`config.mk`:
```
export PLATFORM = asap7
export DESIGN_NAME = issue_queue_flat
export DESIGN_NICKNAME = d
export VERILOG_FILES = /design/src/rtl/issue_queue_if.sv /design/src/rtl/issue_queue.sv /design/src/flat_wrapper.sv
export SDC_FILE = /design/constraint.sdc
export NUM_CORES = 2
export LEC_CHECK = 0
export BUFFER_PORTS_ARGS = -buffer_cell BUFx2_ASAP7_75t_R
export CORE_UTILIZATION = 43
export CORNER = BC
export DETAILED_ROUTE_END_ITERATION = 6
export PLACE_DENSITY = 0.72
export SLEW_MARGIN = 25
export SYNTH_ARGS = -nofsm -noshare
export SYNTH_HDL_FRONTEND = slang
export SYNTH_SLANG_ARGS = --single-unit
export TNS_END_PERCENT = 50
```
`constraint.sdc`:
```
# times in ps, capacitances in fF
create_clock -name clk -period 977 [get_ports clk]
set_clock_uncertainty 15 [all_clocks]
set_input_delay 48.85 -clock clk [delete_from_list [all_inputs] [get_ports clk]]
set_output_delay 48.85 -clock clk [all_outputs]
set_load 1 [all_outputs]
```
`src/rtl/issue_queue_if.sv`:
```
// rtl/issue_queue_if.sv - fetch/decode handshake bundle for the issue queue.
interface issue_queue_if #(
    parameter int DATA_W = 64,
    parameter int DEPTH  = 8,
    parameter int WIDTH  = 2
) ();
    logic                         flush;
    logic                         stall;
    logic [WIDTH-1:0]             enq_valid;
    logic [WIDTH*DATA_W-1:0]      enq_data;
    logic                         enq_ready;
    logic [WIDTH-1:0]             deq_valid;
    logic [WIDTH*DATA_W-1:0]      deq_data;
    logic [$clog2(WIDTH+1)-1:0]   deq_take;
    logic [$clog2(DEPTH+1)-1:0]   count;
    logic                         full;
    logic                         empty;

    modport master (
        output flush, stall, enq_valid, enq_data, deq_take,
        input  enq_ready, deq_valid, deq_data, count, full, empty
    );

    modport slave (
        input  flush, stall, enq_valid, enq_data, deq_take,
        output enq_ready, deq_valid, deq_data, count, full, empty
    );
endinterface

```
`src/rtl/issue_queue.sv`:
```
// rtl/issue_queue.sv - multi-slot in-order instruction buffer between fetch and decode.
// Define ISSUE_QUEUE_BYPASS_EN to present enqueued slots on an empty queue in the same cycle.
module issue_queue #(
    parameter int DATA_W = 64,
    parameter int DEPTH  = 8,
    parameter int WIDTH  = 2
) (
    input  logic          clk,
    input  logic          rst,
    issue_queue_if.slave  bus
);
    localparam int PTR_W = $clog2(DEPTH);
    localparam int CNT_W = $clog2(DEPTH + 1);
    localparam int TK_W  = $clog2(WIDTH + 1);

    logic [PTR_W-1:0]        rd_ptr_q, rd_ptr_d;
    logic [PTR_W-1:0]        wr_ptr_q, wr_ptr_d;
    logic [CNT_W-1:0]        count_q, count_d;
    logic [DATA_W-1:0]       mem_q [DEPTH];
    logic [DATA_W-1:0]       mem_d [DEPTH];

    logic                    enq_ready;
    logic                    run;
    logic                    bypass;
    logic [TK_W-1:0]         n_enq;
    logic [TK_W-1:0]         n_vis;
    logic [TK_W-1:0]         n_deq;
    logic [WIDTH-1:0]        deq_valid;
    logic [WIDTH*DATA_W-1:0] deq_data;

    // Only the unbroken run of valid slots from slot 0 is accepted.
    always_comb begin
        enq_ready = (CNT_W'(DEPTH) - count_q) >= CNT_W'(WIDTH);
        n_enq     = '0;
        run       = enq_ready;
        for (int i = 0; i < WIDTH; i++) begin
            if (run && bus.enq_valid[i]) begin
                n_enq = n_enq + TK_W'(1);
            end else begin
                run = 1'b0;
            end
        end
    end

    always_comb begin
        bypass = 1'b0;
`ifdef ISSUE_QUEUE_BYPASS_EN
        bypass = (count_q == '0) && !bus.flush;
`endif
        n_vis = (count_q >= CNT_W'(WIDTH)) ? TK_W'(WIDTH) : TK_W'(count_q);
        if (bypass) begin
            n_vis = n_enq;
        end
        deq_valid = '0;
        deq_data  = '0;
        for (int i = 0; i < WIDTH; i++) begin
            if (TK_W'(i) < n_vis) begin
                deq_valid[i] = 1'b1;
                deq_data[i*DATA_W +: DATA_W] = bypass ? bus.enq_data[i*DATA_W +: DATA_W]
                                                      : mem_q[rd_ptr_q + PTR_W'(i)];
            end
        end
        n_deq = bus.stall ? '0 : ((bus.deq_take < n_vis) ? bus.deq_take : n_vis);
    end

    // Bypassed entries are written like any other; rd_ptr simply steps over the taken ones.
    always_comb begin
        rd_ptr_d = rd_ptr_q + PTR_W'(n_deq);
        wr_ptr_d = wr_ptr_q + PTR_W'(n_enq);
        count_d  = count_q + CNT_W'(n_enq) - CNT_W'(n_deq);
        mem_d    = mem_q;
        for (int i = 0; i < WIDTH; i++) begin
            if ((TK_W'(i) < n_enq) && !bus.flush) begin
                mem_d[wr_ptr_q + PTR_W'(i)] = bus.enq_data[i*DATA_W +: DATA_W];
            end
        end
        if (bus.flush) begin
            rd_ptr_d = '0;
            wr_ptr_d = '0;
            count_d  = '0;
        end
    end

    always_ff @(posedge clk) begin
        if (rst) begin
            rd_ptr_q <= '0;
            wr_ptr_q <= '0;
            count_q  <= '0;
        end else begin
            rd_ptr_q <= rd_ptr_d;
            wr_ptr_q <= wr_ptr_d;
            count_q  <= count_d;
        end
    end

    always_ff @(posedge clk) begin
        mem_q <= mem_d;
    end

    assign bus.enq_ready = enq_ready;
    assign bus.deq_valid = deq_valid;
    assign bus.deq_data  = deq_data;
    assign bus.count     = count_q;
    assign bus.full      = (count_q == CNT_W'(DEPTH));
    assign bus.empty     = (count_q == '0);
endmodule

```
`src/flat_wrapper.sv`:
```
// flat-port wrapper written by rule: the top's interface ports become plain ports
module issue_queue_flat 
#(
    parameter int DATA_W = 64,
    parameter int DEPTH  = 8,
    parameter int WIDTH  = 2
)
  (clk, rst, bus_flush, bus_stall, bus_enq_valid, bus_enq_data, bus_deq_take, bus_enq_ready, bus_deq_valid, bus_deq_data, bus_count, bus_full, bus_empty);
  issue_queue_if #(.DATA_W(DATA_W), .DEPTH(DEPTH), .WIDTH(WIDTH)) bus_i ();
  input  logic clk;
  input  logic rst;
  input wire logic [$bits(bus_i.flush)-1:0] bus_flush;
  input wire logic [$bits(bus_i.stall)-1:0] bus_stall;
  input wire logic [$bits(bus_i.enq_valid)-1:0] bus_enq_valid;
  input wire logic [$bits(bus_i.enq_data)-1:0] bus_enq_data;
  input wire logic [$bits(bus_i.deq_take)-1:0] bus_deq_take;
  output wire logic [$bits(bus_i.enq_ready)-1:0] bus_enq_ready;
  output wire logic [$bits(bus_i.deq_valid)-1:0] bus_deq_valid;
  output wire logic [$bits(bus_i.deq_data)-1:0] bus_deq_data;
  output wire logic [$bits(bus_i.count)-1:0] bus_count;
  output wire logic [$bits(bus_i.full)-1:0] bus_full;
  output wire logic [$bits(bus_i.empty)-1:0] bus_empty;
  assign bus_i.flush = bus_flush;
  assign bus_i.stall = bus_stall;
  assign bus_i.enq_valid = bus_enq_valid;
  assign bus_i.enq_data = bus_enq_data;
  assign bus_i.deq_take = bus_deq_take;
  assign bus_enq_ready = bus_i.enq_ready;
  assign bus_deq_valid = bus_i.deq_valid;
  assign bus_deq_data = bus_i.deq_data;
  assign bus_count = bus_i.count;
  assign bus_full = bus_i.full;
  assign bus_empty = bus_i.empty;
  issue_queue #(.DATA_W(DATA_W), .DEPTH(DEPTH), .WIDTH(WIDTH)) u_core (.clk(clk), .rst(rst), .bus(bus_i));
endmodule
```
==> qor.csv <==
stage;metric;value;unit
cells_and_area;Ant. Diodes;0;
route;DRT M2 WL;5.157;mm
timing;Min Hold Slack;2.018;ps
placed_design;pre-CTS setup slack;456.6;ps
timing;Final setup viols;0;
timing;Slew Limit Fails;4;
timing;Final Cycle Share;0.5865;
worst_setup_path;Reg2Reg Setup Slack;425;ps
cts;# clock sinks;522;
cts;Max H-tree Level;1;
route;WL per Instance;3.406;um
power_and_ir_drop;Overall Power;3733;uW
hold_path;Worst Hold Class;in -> reg;
power_and_ir_drop;Max IR drop VDD;0.002469;V
grt;GRT Residual Overflow;0;
cells_and_area;share of layout cells above drive strength 1;0.4819;
grt;largest net degree at the start of global routing;135;
logic_synthesis;sequential share of the synthesized area;0.3243;
placed_design;Detailed Place HPWL;8.334;mm
cts;worst skew pair latency;81;ps
logic_synthesis;average size of a mapped cell;0.1271;sq um
worst_setup_path;CP arrival;509;ps
logic_synthesis;post-synth cell types;42;
placed_design;port buffer count;272;
power_and_ir_drop;Power Density;7139;mW/mm^2
route;drt initial violations;1227;
status;failing checks;slew limit;
worst_setup_path;CP Launch Type;register;
cts;TritonCTS Buffers;28;
cells_and_area;multi-input logic area;279.2;sq um
die;DIE AREA;0.001228;sq mm
timing;max_slew headroom;-0.005178;
route;first-pass iteration count of the detailed router;6;
die;Initial Util;0.4318;
grt;number of global-route vias before repair;35530;
flow_run;total of max-cap violations;0;
cells_and_area;Reg area;152.3;sq um
worst_setup_path;crit end category;output port;
grt;first-pass GRT wire length;21.56;mm
route;antenna viol nets, final;0;
grt;GRT Resource Usage Total;0.1417;
die;row count;122;
logic_synthesis;synthesized instance count;3694;
logic_synthesis;synthesized area;469.3;sq um
die;core area;0.001087;sq mm
logic_synthesis;Yosys warning count;1;
power_and_ir_drop;leakage power total;0.3508;uW
cts;# resized after CTS;0;
worst_setup_path;worst path required time;913;ps
route;vias per cell;9.252;
logic_synthesis;Post-Syn Nets;3834;
die;top-level I/O count;273;
cts;Post-CTS Setup Bufs;0;
cells_and_area;fin nets;4243;
route;final WL;15.09;mm
cells_and_area;area added between synthesis and finish;11.41;%
timing;time the worst path needs with I/O delays and setup;573.1;ps
cts;maximum buffer depth of the clock tree;3;
route;detailed-route via count;41000;
route;WL M4;2.457;mm
timing;fmax;1.745;GHz
cts;cts hold-fix bufs;461;
die;die width;35.04;um
logic_synthesis;Yosys reg bits;522;
timing;Final Worst Setup Slack;403.9;ps
cts;CTS clock-pin slew for the worst setup and hold paths;22;ps
timing;final hold vios;0;
worst_setup_path;kind of critical path;reg -> out;
status;outcome;finished with violations;
timing;Slew @ Worst Pin;321.7;ps
cells_and_area;filler instances;5599;
timing;Setup Total Neg Slack;0;ps
route;Highest Signal Layer;M6;
timing;setup repair after global routing missed its margin;no;
die;Die Y;35.04;um
placed_design;gpl congestion;0.5832;
cts;CTS tree;built;
cts;root buf cell;BUFx8;
route;M3 Routed Length;7.041;mm
worst_setup_path;maximum net fanout on the critical path;32;
route;DRC;0;
==> placed cells by master, fill, tap and decap left out, types with 6 or more instances in the layout <==
cell type,instances
AND4x1,9
INVx1,153
OR2x2,89
DFFHQNx1,519
AOI22x1,14
OA222x2,48
BUFx6f,6
OA21x2,338
OR3x1,29
OA211x2,168
AOI211x1,19
OAI21x1,28
BUFx3,32
AO221x1,60
AND4x2,7
AND3x1,42
OR4x1,16
NAND2x1,379
AO32x1,192
AO21x1,278
AO222x2,10
AND2x2,171
OAI22x1,22
BUFx2,737
AO22x1,31
OA22x2,282
BUFx16f,38
INVx3,6
AOI21x1,67
NOR2x1,268
OR4x2,6
==> sequential cells by signal, summed over array words and instances, names as in the netlist <==
register	count
u_core.wr_ptr_q	3
u_core.bus.count	4
u_core.rd_ptr_q	3
u_core.mem_q	512
==> final cells by class <==
| class | instances | share of cell area |
|---|---|---|
| Clock buffer | 43 | 0.02325 |
| Sequential cell | 522 | 0.2913 |
| Multi-Input combinational cell | 2603 | 0.5340 |
| Clock inverter | 9 | 0.001980 |
| Tap cell | 306 | 0.01706 |
| Timing Repair Buffer | 789 | 0.1189 |
| Inverter | 159 | 0.01358 |
==> power breakdown <==
group,switching [uW],internal (uW),total [uW],leakage (uW)
Sequential,210,1180,1390,0.0738
Combinational,715,956,1670,0.264
Clock,309,360,669,0.0127
==> worst paths after layout <==
| check | from | endpoint | depth (start not counted) |
|---|---|---|---|
| hold reg to reg | u_core.mem_q[159]$_DFF_P_ | u_core.mem_q[159]$_DFF_P_ | 1 |
| hold / removal | bus_enq_data[23] | u_core.mem_q[23]$_DFF_P_ | 4 |
| setup / recovery | u_core.bus.count[2]$_SDFF_PP0_ | bus_deq_data[53] | 6 |
| setup reg to reg | u_core.bus.count[0]$_SDFF_PP0_ | u_core.mem_q[251]$_DFF_P_ | 7 |
==> synth_stat cells <==
master / number / area [sq um]
AO32x1: 192 / 22.39
INVx1: 155 / 6.780
OAI22x1: 22 / 3.208
FAx1: 4 / 0.8165
AND4x1: 16 / 1.633
AND3x1: 42 / 3.674
OR3x1: 29 / 2.537
NAND3x1: 2 / 0.3208
OA211x2: 168 / 19.60
OAI21x1: 28 / 3.266
AO222x2: 10 / 1.750
BUFx6f: 11 / 1.604
NOR2x1: 270 / 23.62
BUFx4f: 5 / 0.5832
AO221x1: 60 / 8.748
AOI22x1: 14 / 2.041
OA222x2: 48 / 8.398
OR4x2: 4 / 0.4666
DFFHQNx1: 522 / 152.2
OA21x2: 338 / 34.50
INVx4: 1 / 0.08748
XNOR2x2: 5 / 0.8019
AO21x1: 278 / 24.32
AND3x2: 1 / 0.1021
BUFx2: 351 / 25.59
AO211x2: 1 / 0.2333
BUFx3: 43 / 3.762
AOI21x1: 67 / 7.815
OR2x2: 89 / 7.786
OR4x1: 18 / 1.837
AND5x1: 1 / 0.1166
AO22x1: 31 / 4.068
INVx2: 3 / 0.1750
NAND2x1: 382 / 33.42
AND2x4: 1 / 0.1458
OA22x2: 282 / 41.12
NAND2x2: 2 / 0.2916
OR5x1: 1 / 0.1166
NOR3x1: 5 / 0.8019
XOR2x2: 2 / 0.3208
AND2x2: 171 / 14.96
AOI211x1: 19 / 3.324
==> worst max-delay path, stage by stage (launching register included) <==
cell and delay, ps:
DFFHQNx1 56, AND3x1 75, AND2x2 65, INVx1 80, BUFx3 52, OA211x2 51, BUFx2 16
==> routing by layer <==
layer | vias to the layer above | track usage
M2 | 22300 | 0.3382
M1 | 14280 | -
M4 | 423 | 0.04178
M5 | 8 | 0.02493
M6 | 0 | 0
M7 | - | 0
M3 | 3993 | 0.2846
==> metrics by stage <==
step           utilization  instance area [sq um]  std cells
6_report            0.4811                  522.9       4431
5_1_grt             0.4811                  522.9       4431
4_1_cts             0.4785                  520.1       4420
3_5_place_dp        0.4355                  473.3       3907
3_3_place_gp        0.4334                  471.1       3900
2_1_floorplan            -                  469.3       3694
==> logic make-up after synthesis <==
| family | synth area share |
|---|---|
| AO/OA/AOI/OAI | 0.3937 |
| buffers and inverters | 0.08220 |
| AND/OR/NAND/NOR | 0.1957 |
| XOR/XNOR | 0.002392 |
| flip-flops | 0.3243 |
| adder cells (fa/ha/maj) | 0.001740 |
Note: power is estimated with default switching activity, not from simulation.
